==> config.mk <==
export PLATFORM = ihp-sg13g2
export DESIGN_NAME = morra_match_ctrl
export DESIGN_NICKNAME = d
export VERILOG_FILES = /design/src/rtl/morra_match_ctrl.sv
export SDC_FILE = /design/constraint.sdc
export NUM_CORES = 1
export LEC_CHECK = 0
export ABC_AREA = 1
export BUFFER_PORTS_ARGS = -buffer_cell sg13g2_buf_2
export CAP_MARGIN = 20
export CELL_PAD_IN_SITES_DETAIL_PLACEMENT = 1
export CELL_PAD_IN_SITES_GLOBAL_PLACEMENT = 1
export CORE_UTILIZATION = 43
export DETAILED_ROUTE_END_ITERATION = 12
export HOLD_SLACK_MARGIN = 0.03
export PLACE_DENSITY = 0.84
export RECOVER_POWER = 50
export SLEW_MARGIN = 10
export SYNTH_ARGS = -nofsm -noshare
export SYNTH_HDL_FRONTEND = slang
export SYNTH_SLANG_ARGS = --single-unit
==> constraint.sdc <==
create_clock -name clk -period 1.34 [get_ports clk]
set_input_delay 0.067 -clock clk [delete_from_list [all_inputs] [get_ports clk]]
set_output_delay 0.067 -clock clk [all_outputs]
set_load 0.02 [all_outputs]
==> src/rtl/morra_match_ctrl.sv <==
// Morra match sequencer: starts and configures the game core, collects one move per player
// per round, feeds the pair to the core for CORE_LAT cycles, then samples and scores the verdict.
module morra_match_ctrl #(
    parameter int TIMEOUT_CYCLES = 255,
    parameter int CORE_LAT       = 2,
    parameter int MAX_ROUNDS     = 19
) (
    input  logic       clk,
    input  logic       rst_n,
    input  logic       match_req,
    input  logic [3:0] match_cfg,
    output logic       match_busy,
    input  logic [1:0] p1_move,
    input  logic       p1_valid,
    output logic       p1_ready,
    input  logic [1:0] p2_move,
    input  logic       p2_valid,
    output logic       p2_ready,
    output logic       core_start,
    output logic [1:0] core_p1,
    output logic [1:0] core_p2,
    input  logic [1:0] core_round,
    input  logic [1:0] core_game,
    output logic       round_valid,
    output logic [1:0] round_result,
    output logic [4:0] p1_wins,
    output logic [4:0] p2_wins,
    output logic [4:0] rounds_played,
    output logic [1:0] timeout_flags,
    output logic       match_done,
    output logic [1:0] match_result,
    output logic [2:0] dbg_state
);
    // Move handshake: a move transfers on a cycle where pX_valid && pX_ready are both high.
    localparam int TW = $clog2(TIMEOUT_CYCLES + 1);
    localparam logic [TW-1:0] TO_LAST  = TW'(TIMEOUT_CYCLES - 1);
    localparam logic [2:0]    LAT_LAST = 3'(CORE_LAT - 1);
    localparam logic [4:0]    MAX_R    = 5'(MAX_ROUNDS);

    typedef enum logic [2:0] {
        S_IDLE    = 3'd0,
        S_INIT    = 3'd1,
        S_CONFIG  = 3'd2,
        S_COLLECT = 3'd3,
        S_APPLY   = 3'd4,
        S_RESULT  = 3'd5,
        S_DONE    = 3'd6
    } state_e;

    state_e        state_q, state_d;
    logic [3:0]    cfg_q, cfg_d;
    logic [TW-1:0] timer_q, timer_d;
    logic [2:0]    lat_q, lat_d;
    logic [1:0]    m1_q, m1_d, m2_q, m2_d;
    logic          have1_q, have1_d, have2_q, have2_d;
    logic [1:0]    tflags_q, tflags_d;
    logic          rv_q, rv_d;
    logic [1:0]    rres_q, rres_d;
    logic [4:0]    p1w_q, p1w_d, p2w_q, p2w_d, rp_q, rp_d;
    logic [1:0]    mres_q, mres_d;

    logic       cap1, cap2, both, expire;
    logic [4:0] rp_inc;

    assign cap1   = p1_valid && p1_ready;
    assign cap2   = p2_valid && p2_ready;
    assign both   = (have1_q || cap1) && (have2_q || cap2);
    assign expire = (state_q == S_COLLECT) && (timer_q == TO_LAST);
    assign rp_inc = (rp_q == 5'd31) ? rp_q : rp_q + 5'd1;

    always_ff @(posedge clk or negedge rst_n) begin
        if (!rst_n) begin
            state_q  <= S_IDLE;
            cfg_q    <= '0;
            timer_q  <= '0;
            lat_q    <= '0;
            m1_q     <= '0;
            m2_q     <= '0;
            have1_q  <= 1'b0;
            have2_q  <= 1'b0;
            tflags_q <= '0;
            rv_q     <= 1'b0;
            rres_q   <= '0;
            p1w_q    <= '0;
            p2w_q    <= '0;
            rp_q     <= '0;
            mres_q   <= '0;
        end else begin
            state_q  <= state_d;
            cfg_q    <= cfg_d;
            timer_q  <= timer_d;
            lat_q    <= lat_d;
            m1_q     <= m1_d;
            m2_q     <= m2_d;
            have1_q  <= have1_d;
            have2_q  <= have2_d;
            tflags_q <= tflags_d;
            rv_q     <= rv_d;
            rres_q   <= rres_d;
            p1w_q    <= p1w_d;
            p2w_q    <= p2w_d;
            rp_q     <= rp_d;
            mres_q   <= mres_d;
        end
    end

    always_comb begin
        state_d = state_q;
        case (state_q)
            S_IDLE:    if (match_req) state_d = S_INIT;
            S_INIT:    state_d = S_CONFIG;
            S_CONFIG:  state_d = S_COLLECT;
            S_COLLECT: if (both || expire) state_d = S_APPLY;
            S_APPLY:   if (lat_q == LAT_LAST) state_d = S_RESULT;
            S_RESULT: begin
                if (core_game != 2'b00 || rp_inc == MAX_R) state_d = S_DONE;
                else                                       state_d = S_COLLECT;
            end
            S_DONE:    state_d = S_IDLE;
            default:   state_d = S_IDLE;
        endcase
    end

    always_comb begin
        cfg_d    = cfg_q;
        timer_d  = timer_q;
        lat_d    = lat_q;
        m1_d     = m1_q;
        m2_d     = m2_q;
        have1_d  = have1_q;
        have2_d  = have2_q;
        tflags_d = tflags_q;
        rv_d     = 1'b0;
        rres_d   = rres_q;
        p1w_d    = p1w_q;
        p2w_d    = p2w_q;
        rp_d     = rp_q;
        mres_d   = mres_q;

        if (state_q == S_IDLE && match_req) begin
            cfg_d    = match_cfg;
            p1w_d    = '0;
            p2w_d    = '0;
            rp_d     = '0;
            tflags_d = '0;
        end

        if (state_q != S_COLLECT && state_d == S_COLLECT) begin
            timer_d  = '0;
            have1_d  = 1'b0;
            have2_d  = 1'b0;
            tflags_d = '0;
        end

        if (state_q == S_COLLECT) begin
            timer_d = timer_q + 1'b1;
            if (cap1) begin
                m1_d    = p1_move;
                have1_d = 1'b1;
            end
            if (cap2) begin
                m2_d    = p2_move;
                have2_d = 1'b1;
            end
            // A player still missing at expiry is substituted with a null move.
            if (expire && !have1_q && !cap1) begin
                m1_d        = 2'b00;
                have1_d     = 1'b1;
                tflags_d[0] = 1'b1;
            end
            if (expire && !have2_q && !cap2) begin
                m2_d        = 2'b00;
                have2_d     = 1'b1;
                tflags_d[1] = 1'b1;
            end
        end

        if (state_q == S_APPLY) lat_d = lat_q + 3'd1;
        else                    lat_d = '0;

        if (state_q == S_RESULT) begin
            rv_d   = 1'b1;
            rres_d = core_round;
            rp_d   = rp_inc;
            if (core_round == 2'b01) p1w_d = p1w_q + 5'd1;
            if (core_round == 2'b10) p2w_d = p2w_q + 5'd1;
            if (core_game != 2'b00)  mres_d = core_game;
            else if (rp_inc == MAX_R) mres_d = 2'b00;
        end
    end

    always_comb begin
        match_busy = (state_q != S_IDLE);
        core_start = (state_q == S_INIT);
        match_done = (state_q == S_DONE);
        p1_ready   = (state_q == S_COLLECT) && !have1_q;
        p2_ready   = (state_q == S_COLLECT) && !have2_q;
        core_p1    = 2'b00;
        core_p2    = 2'b00;
        case (state_q)
            S_CONFIG: {core_p1, core_p2} = cfg_q;
            S_APPLY: begin
                core_p1 = m1_q;
                core_p2 = m2_q;
            end
            default: ;
        endcase
    end

    assign round_valid   = rv_q;
    assign round_result  = rres_q;
    assign p1_wins       = p1w_q;
    assign p2_wins       = p2w_q;
    assign rounds_played = rp_q;
    assign timeout_flags = tflags_q;
    assign match_result  = mres_q;
    assign dbg_state     = state_q;
endmodule

==> results of run 1 <==
## power by group through the flow
stage,clock network (W),logic [W],registers [W]
CTS,0.000563,0.00149,0.00262
detailed placement,0,0.00146,0.00264
floorplan,0,0.000905,0.00269
finish,0.000547,0.00154,0.00263
global route,0.000612,0.00170,0.00267
global placement,0,0.00141,0.00263
## cells by family (layout without fill, tap and decap cells)
family          after synthesis  count (layout)  share of synthesized area
buf+inv                      33             129                     0.0654
compound gates               38              38                     0.0837
xor+xnor                      2               2                    0.00697
flops                        46              46                      0.541
mux                           7               7                     0.0305
simple gates                128             128                      0.272
## cells in the mapped netlist (3+ instances only)
master,number
dfrbpq_1,46
nand2_1,46
o21ai_1,23
inv_1,22
nor2_1,21
nand3_1,18
a21oi_1,14
nand2_2,11
mux2_1,7
nor3_1,7
nor2b_2,6
inv_2,4
nor2_2,4
buf_8,3
nor3_2,3
## per-layer routing
layer | global-route usage | routed length [µm]
Metal5 | 0 | 0
Metal4 | 0 | 42
Metal3 | 0.104 | 3530
Metal2 | 0.178 | 4890
## stage by stage
step | utilization | hold WS [ns]
global route | 0.551 | 0.0353
global placement | 0.509 | 0.233
CTS | 0.539 | 0.0312
finish | 0.551 | 0.0575
detailed placement | 0.509 | 0.243
floorplan | - | 0.164
## worst max-delay path, delay by kind of cell, from the launching register on
family / cells / cell delay [ns]
buf+inv: 2 / 0.23
simple gates: 10 / 0.70
flops: 1 / 0.23
## flip-flops by register name, indices dropped and copies added, names as in the netlist, 3 cells and up
signal,cells
cfg_q,4
dbg_state,3
lat_q,3
p1_wins,5
p2_wins,5
rounds_played,5
timer_q,8
## layout make-up
class / instances / area, µm²
clock buffers: 9 / 131
clock inverters: 2 / 10.9
inverters: 28 / 178
fillers: 651 / 4150
multi-input cells: 175 / 1660
repair buffers: 90 / 862
flip-flops and latches: 46 / 2260
## what timing repair did
item | in CTS | in global routing
hold buffers | 8 | 3
pin swaps | 0 | 3
endpoints found under the hold margin | 8 | 3
gates resized for setup | 2 | 8
setup buffers | 0 | 5
endpoints found under the setup margin | 3 | 18
## worst paths after layout
| path | startpoint | to | slack [ns] | cells past startpoint |
|---|---|---|---|---|
| worst max-delay path | rounds_played[2]$_DFFE_PN0P_ | timer_q[2]$_DFFE_PN0P_ | 0.07 | 12 |
| worst min-delay path | core_round[0] | round_result[0]$_DFFE_PN0P_ | 0.06 | 2 |
| worst max register to register | rounds_played[2]$_DFFE_PN0P_ | timer_q[2]$_DFFE_PN0P_ | 0.07 | 12 |
| worst min register to register | timer_q[6]$_DFFE_PN0P_ | timer_q[6]$_DFFE_PN0P_ | 0.30 | 2 |
| max in group asynchronous | rst_n | match_result[0]$_DFFE_PN0P_ | 0.74 | 3 |
| min in group asynchronous | rst_n | p2_wins[2]$_DFF_PN0_ | 0.16 | 1 |
==> flow_summary.yaml, run 1 <==
cells_and_area:
  layout-drive-gt1-share: 0.257
  areaGrowthSynthToFinish_pct: 22.6
  diodes: 0
  final_cell_area_um2: 5100
  nNetsFinal: 367
  final_common_cell: "nand2_1"
  final_cell_mix: "nand2_1 (45), dfrbpq_1 (43), buf_2 (38), buf_1 (38), inv_1 (24)"
  fin_cells: 350
sta:
  slew_violations: 0
  finalHoldViolations: 0
  fmaxAchievable_mhz: 786
  rsz0062_at_grt: "true"
  setup_tns_ns: 0
  setup_ws_ns: 0.0684
  finClkSkew_ns: 0.00447
  tightest_slew_ns: 0.235
  max_slew_margin: 0.906
  period_needed_ns: 1.27
  drv_fanout: 0
  setup_violations: 0
  finalCritPeriodShare: 0.949
worst_setup_path:
  crit_required_ns: 1.45
  worstPathCellList: "nand3_1 > buf_4 > nor2_1 > nor2_1 > nor2_1 > nand2_2 > nand3_1 > nand2_2 > nand2_2 > buf_1 > nand3_1 > nand2_1"
  cp_max_fo: 4
  cpMaxStageDelayCell: "dfrbpq_1"
  start_kind: "register"
  worstPathArrival_ns: 1.38
  max_stage_delay_ns: 0.23
  end_kind: "register"
  setup.worst_path.class: "reg2reg"
routing:
  viasPerCell: 5.54
  wire_per_inst_um: 24.2
  wirelength_mm: 8.46
  drt_iter0_drc: 100
  dr.pass1.iters: 4
  drtAntennaViolNets: 0
  drc: 0
  num_vias: 1939
yosys:
  synth_area_leader_cell: "dfrbpq_1"
  syn_avg_cell_area_um2: 16.4
  ys.flop_type: "dfrbpq_1"
  yosys_register_bits: 46
  yosys.cell_types.count: 29
  synth_warnings: 1
  synth.area.top_cells: "dfrbpq_1 (54%), nand2_1 (8.0%), o21ai_1 (5.0%)"
  synth_top_area_share: 0.541
  syn_area_um2: 4160
  ys_seq_area_frac: 0.541
  synth_nets: 271
  synth_cells: 254
floorplan:
  start_util: 0.450
  die_h_um: 133
  die_area_um2: 17800
  coreArea_um2: 9250
  die_x_um: 133
  tap_cells: 0
  rows: 25
  io_pins: 51
cts:
  h-tree-depth: 3
  cts-buffers-inserted: 9
  cts.path.max_buffers: 2
  cts_tree: "built"
  cts_sinks: 46
  cts.clk_slew.worst_paths_ns: 0.05
  clock-root-buffer: "buf_4"
  clk_latency_ns: 0.23
power:
  sw_frac_of_total: 0.292
  power_w: 0.00472
  combPwrFrac: 0.326
  peakVddDrop_v: 0.0125
  total_leakage_power_nw: 250
  pwr_density_cell_nw_per_um2: 924
  p_seq_frac: 0.558
  power.internal_w: 0.00334
  pwr-share-clk: 0.116
  p_sw_w: 0.00138
place:
  dpl-instance-area_um2: 4710
  pre_cts_ws_ns: 0.00172
  hpwl_mm: 6.46
  gp_congestion: 0.510
  port_buffers: 50
  placed_cells: 323
global_route:
  grt_max_degree: 9
  grt_overflow_total: 0
  grt_usage: 0.0682
  antenna_found_initial: 0
  grt_pass1_wl_mm: 13.6
  grt_pass1_vias: 2118
flow_run:
  cap_violations: 0
min_path:
  hold_class: "in2reg"
outcome:
  outcome: "finished, final reports clean"
Note: power is estimated with default switching activity, not from simulation.
==> inputs of run 2 (changes only) <==
==> constraint.sdc (replaced) <==
create_clock -name clk -period 1.34 [get_ports clk]
set_input_delay 0.067 -clock clk [delete_from_list [all_inputs] [get_ports clk]]
set_output_delay 0.067 -clock clk [all_outputs]
set_load 0.005 [all_outputs]
==> flow_summary.yaml, run 2 (synthesized netlist as in run 1, its figures left out) <==
outcome:
  outcome: "finished, final reports clean"
routing:
  dr.pass1.iters: 4
  drtAntennaViolNets: 0
  num_vias: 1943
  drt_iter0_drc: 87
  wire_per_inst_um: 24.2
  viasPerCell: 5.55
  drc: 0
  wirelength_mm: 8.45
min_path:
  worstHoldStart: "core_round[0]"
  whs_path_depth: 2
  min_to: "round_result[0]$_DFFE_PN0P_"
  hold_class: "in2reg"
power:
  combPwrFrac: 0.303
  p_seq_frac: 0.577
  total_leakage_power_nw: 250
  pwr-share-clk: 0.120
  pwr_density_cell_nw_per_um2: 895
  peakVddDrop_v: 0.0120
  p_sw_w: 0.00123
  sw_frac_of_total: 0.269
  power.internal_w: 0.00334
worst_setup_path:
  regToRegStartpoint: "rounds_played[2]$_DFFE_PN0P_"
  end_kind: "register"
  r2r_slack_ns: 0.07
  start_kind: "register"
  reg2regPathDepth: 12
  r2r-end: "timer_q[2]$_DFFE_PN0P_"
  worstPathArrival_ns: 1.38
  cp_max_fo: 4
  setup.worst_path.class: "reg2reg"
  worstPathCellList: "nand3_1 > buf_4 > nor2_1 > nor2_1 > nor2_1 > nand2_2 > nand3_1 > nand2_2 > nand2_2 > buf_1 > nand3_1 > nand2_1"
  cpMaxStageDelayCell: "dfrbpq_1"
  crit_required_ns: 1.45
  max_stage_delay_ns: 0.23
flow_run:
  cap_violations: 0
cells_and_area:
  diodes: 0
  final_core_util: 0.551
  fin_cells: 350
  final_common_cell: "nand2_1"
  final_cell_area_um2: 5100
  layout-drive-gt1-share: 0.251
  top_register: "timer_q"
  largest_register_ffs: 8
  nFillCells: 653
  final_cell_mix: "nand2_1 (45), dfrbpq_1 (43), buf_1 (40)"
  areaGrowthSynthToFinish_pct: 22.5
  nNetsFinal: 367
place:
  gp_congestion: 0.510
  hpwl_mm: 6.46
  port_buffers: 50
  dpl-instance-area_um2: 4710
  placed_cells: 323
sta:
  max_slew_margin: 0.905
  slew_violations: 0
  tightest_slew_ns: 0.238
  fmaxAchievable_mhz: 786
  drv_fanout: 0
  setup_tns_ns: 0
  period_needed_ns: 1.27
  finClkSkew_ns: 0.00447
  finalHoldViolations: 0
  finalCritPeriodShare: 0.949
  setup_violations: 0
floorplan:
  die_area_um2: 17800
  die_h_um: 133
  start_util: 0.450
  rows: 25
  tap_cells: 0
  coreArea_um2: 9250
  die_x_um: 133
  io_pins: 51
global_route:
  grt_pass1_vias: 2118
  grt_max_degree: 9
  grt_usage: 0.0682
  antenna_found_initial: 0
  grt_pass1_wl_mm: 13.6
  grt_overflow_total: 0
cts:
  clock-root-buffer: "buf_4"
  cts.clk_slew.worst_paths_ns: 0.05
  h-tree-depth: 3
  cts_sinks: 46
  cts.path.max_buffers: 2
  clk_latency_ns: 0.23
  cts_tree: "built"
  cts-buffers-inserted: 9
==> run 2: cell count changes in the layout (fill, tap and decap cells not counted) <==
cell and change:
buf_1 +2, buf_2 -2
==> run 2: worst max path at each step <==
| stage | startpoint | to | slack, ns |
|---|---|---|---|
| floorplan | dbg_state[2]$_DFF_PN0_ | p1_wins[4]$_DFF_PN0_ | 0.20 |
| global placement | dbg_state[0]$_DFF_PN0_ | timer_q[0]$_DFFE_PN0P_ | 0.09 |
| detailed placement | dbg_state[2]$_DFF_PN0_ | timer_q[2]$_DFFE_PN0P_ | 0.002 |
| CTS | dbg_state[2]$_DFF_PN0_ | timer_q[2]$_DFFE_PN0P_ | 0.006 |
| global route | rounds_played[2]$_DFFE_PN0P_ | timer_q[2]$_DFFE_PN0P_ | -0.06 |
| finish | rounds_played[2]$_DFFE_PN0P_ | timer_q[2]$_DFFE_PN0P_ | 0.07 |
==> run 2: repair_timing <==
| action | 4_1_cts | 5_1_grt |
|---|---|---|
| endpoints found under the setup margin | 3 | 17 |
| hold endpoints to repair | 8 | 3 |
| hold buffers | 8 | 3 |
| setup buffers | 0 | 5 |
| pin swaps | 0 | 3 |
| resized for setup | 2 | 8 |
==> run 2: area by class of cell <==
class / count / area [µm²] / area share
clock buffers: 9 / 131 / 0.0256
clock inverters: 2 / 10.9 / 0.00214
inverters: 28 / 178 / 0.0349
multi-input cells: 175 / 1660 / 0.326
flip-flops and latches: 46 / 2260 / 0.443
repair buffers: 90 / 858 / 0.168
==> run 2: power groups by stage <==
stage          clock network, W  registers [W]  logic, W
2_1_floorplan                 0        0.00261  0.000840
3_3_place_gp                  0        0.00263   0.00126
3_5_place_dp                  0        0.00264   0.00131
4_1_cts                0.000563        0.00262   0.00134
5_1_grt                0.000612        0.00267   0.00155
6_report               0.000547        0.00263   0.00138
==> run 2: routing by layer <==
metal   part of all wire  wire [µm]  global-route usage
Metal2              0.58       4880               0.178
Metal3              0.42       3530               0.104
Metal4            0.0050         42                   0
Metal5                 0          0                   0
==> run 2: critical path, delay by kind of cell, from the launching register on <==
family / cells / cell delay [ns]
buffers and inverters: 2 / 0.23
flip-flops: 1 / 0.23
AND/OR/NAND/NOR: 10 / 0.70
==> run 2: through the flow <==
step | worst slack, ns | hold slack [ns] | total power [W]
final | 0.0684 | 0.0575 | 0.00456
after global routing | -0.0584 | 0.0353 | 0.00484
after CTS | 0.00572 | 0.0312 | 0.00452
after detailed placement | 0.00172 | 0.243 | 0.00395
after global placement | 0.0894 | 0.233 | 0.00388
after floorplan | 0.200 | 0.164 | 0.00345
==> inputs of run 3 (changes only) <==
--- a/config.mk
+++ b/config.mk
@@ -13,7 +13,7 @@
 export CORE_UTILIZATION = 43
 export DETAILED_ROUTE_END_ITERATION = 12
 export HOLD_SLACK_MARGIN = 0.03
-export PLACE_DENSITY = 0.84
+export PLACE_DENSITY_LB_ADDON = 0.2
 export RECOVER_POWER = 50
 export SLEW_MARGIN = 10
 export SYNTH_ARGS = -nofsm -noshare
==> flow_summary.yaml, run 3 (synthesized netlist as in run 1, its figures left out) <==
sta:
  setup_violations: 0
  tightest_slew_ns: 0.236
  setup_tns_ns: 0
  drv_fanout: 0
  finalCritPeriodShare: 0.933
  finClkSkew_ns: 0.00658
  period_needed_ns: 1.25
  finalHoldViolations: 0
  fmaxAchievable_mhz: 800
  max_slew_margin: 0.906
  slew_violations: 0
worst_setup_path:
  worstSetupStartpoint: "dbg_state[1]$_DFF_PN0_"
  crit_required_ns: 1.45
  end_kind: "register"
  setup.worst_path.class: "reg2reg"
  reg2regPathDepth: 12
  worstPathArrival_ns: 1.36
  start_kind: "register"
  r2r_slack_ns: 0.09
  critical_path.endpoint: "p1_wins[4]$_DFF_PN0_"
  regToRegStartpoint: "dbg_state[1]$_DFF_PN0_"
  cp_max_fo: 4
  r2r-end: "p1_wins[4]$_DFF_PN0_"
routing:
  wl_metal4_um: 64
  dr.pass1.iters: 4
  dr_wl_metal3_mm: 3.86
  wirelength_mm: 8.71
  viasPerCell: 5.55
  drtAntennaViolNets: 0
  drt_iter0_drc: 120
  wire_per_inst_um: 24.7
  wl_metal2_mm: 4.78
  num_vias: 1960
  drc: 0
outcome:
  outcome: "finished, final reports clean"
cts:
  h-tree-depth: 3
  cts.path.max_buffers: 2
  cts.clk_slew.worst_paths_ns: 0.04
  cts_tree: "built"
  cts_sinks: 46
  cts-buffers-inserted: 9
  clock-root-buffer: "buf_4"
  clk_latency_ns: 0.23
cells_and_area:
  areaGrowthSynthToFinish_pct: 22.4
  nNetsFinal: 370
  diodes: 0
  final_cell_area_um2: 5090
  layout-drive-gt1-share: 0.246
  final_cell_mix: "nand2_1 (45), buf_1 (44), dfrbpq_1 (43)"
  final_common_cell: "nand2_1"
  top_register: "timer_q"
  largest_register_ffs: 8
  nFillCells: 651
power:
  power_w: 0.00451
  total_leakage_power_nw: 251
  peakVddDrop_v: 0.00796
  pwr_density_cell_nw_per_um2: 886
global_route:
  grt_pass1_vias: 2123
  grt_pass1_wl_mm: 13.2
  grt_overflow_total: 0
  grt_max_degree: 9
  grt_usage: 0.0676
  antenna_found_initial: 0
flow_run:
  cap_violations: 0
place:
  port_buffers: 50
  dpl-instance-area_um2: 4710
  gp_congestion: 0.506
  hpwl_mm: 6.79
floorplan:
  die_x_um: 133
  die_area_um2: 17800
  die_h_um: 133
  rows: 25
  io_pins: 51
  start_util: 0.450
  coreArea_um2: 9250
  tap_cells: 0
min_path:
  hold_class: "in2reg"
==> run 3: changes by cell type in the layout (fill, tap and decap cells not counted), sizes merged <==
cell	delta
buf	+3
==> run 3: worst min path at each step <==
stage,endpoint,start,slack (ns),cells past startpoint
floorplan,cfg_q[0]$_DFFE_PN0P_,rst_n,0.16,0
global placement,m1_q[0]$_DFFE_PN0P_,p1_move[0],0.23,3
detailed placement,m2_q[0]$_DFFE_PN0P_,p2_move[0],0.24,3
CTS,cfg_q[1]$_DFFE_PN0P_,match_cfg[1],0.03,2
global route,cfg_q[0]$_DFFE_PN0P_,match_cfg[0],0.03,2
finish,cfg_q[0]$_DFFE_PN0P_,match_cfg[0],0.05,2
==> run 3: area by class of cell <==
type | instances | area, µm² | share of cell area
flip-flops and latches | 46 | 2260 | 0.443
multi-input cells | 175 | 1660 | 0.326
repair buffers | 93 | 855 | 0.168
inverters | 28 | 178 | 0.0349
clock buffers | 9 | 131 | 0.0256
clock inverters | 2 | 10.9 | 0.00214
==> run 3: per-layer routing <==
metal / global-route usage / up-vias / part of all wire
Metal1: - / 1060 / -
Metal2: 0.171 / 885 / 0.55
Metal3: 0.107 / 15 / 0.44
Metal4: 0 / 0 / 0.0073
Metal5: 0 / - / 0
==> run 3: metrics by stage <==
stage               worst slack (ns)  utilization  cells  hold WS [ns]
floorplan                      0.200            -    254         0.164
global placement              0.0884        0.509    323         0.231
detailed placement            0.0435        0.509    323         0.240
CTS                           0.0287        0.536    341        0.0316
global route                 -0.0101        0.551    353        0.0316
finish                        0.0901        0.551    353        0.0515
==> run 3: what timing repair did <==
| action | in CTS | in global routing |
|---|---|---|
| hold buffers | 7 | 4 |
| endpoints found under the hold margin | 7 | 4 |
| setup buffers | 0 | 8 |
| endpoints found under the setup margin | 0 | 15 |
| resized for setup | 0 | 9 |
==> run 3: power breakdown <==
| part | internal, W | switching (W) |
|---|---|---|
| logic | 0.000602 | 0.000738 |
| clock network | 0.000251 | 0.000302 |
| registers | 0.00244 | 0.000179 |
| total | 0.00330 | 0.00122 |
==> run 3: critical path: stages (launching register included) <==
cell	delay, ns
dfrbpq_2	0.21
inv_2	0.05
nand3_1	0.08
buf_2	0.12
inv_8	0.03
nand3b_1	0.12
nor2b_2	0.11
nand2_2	0.08
inv_2	0.04
nand2_2	0.07
nor2b_2	0.08
nor2_1	0.06
nor3_2	0.08
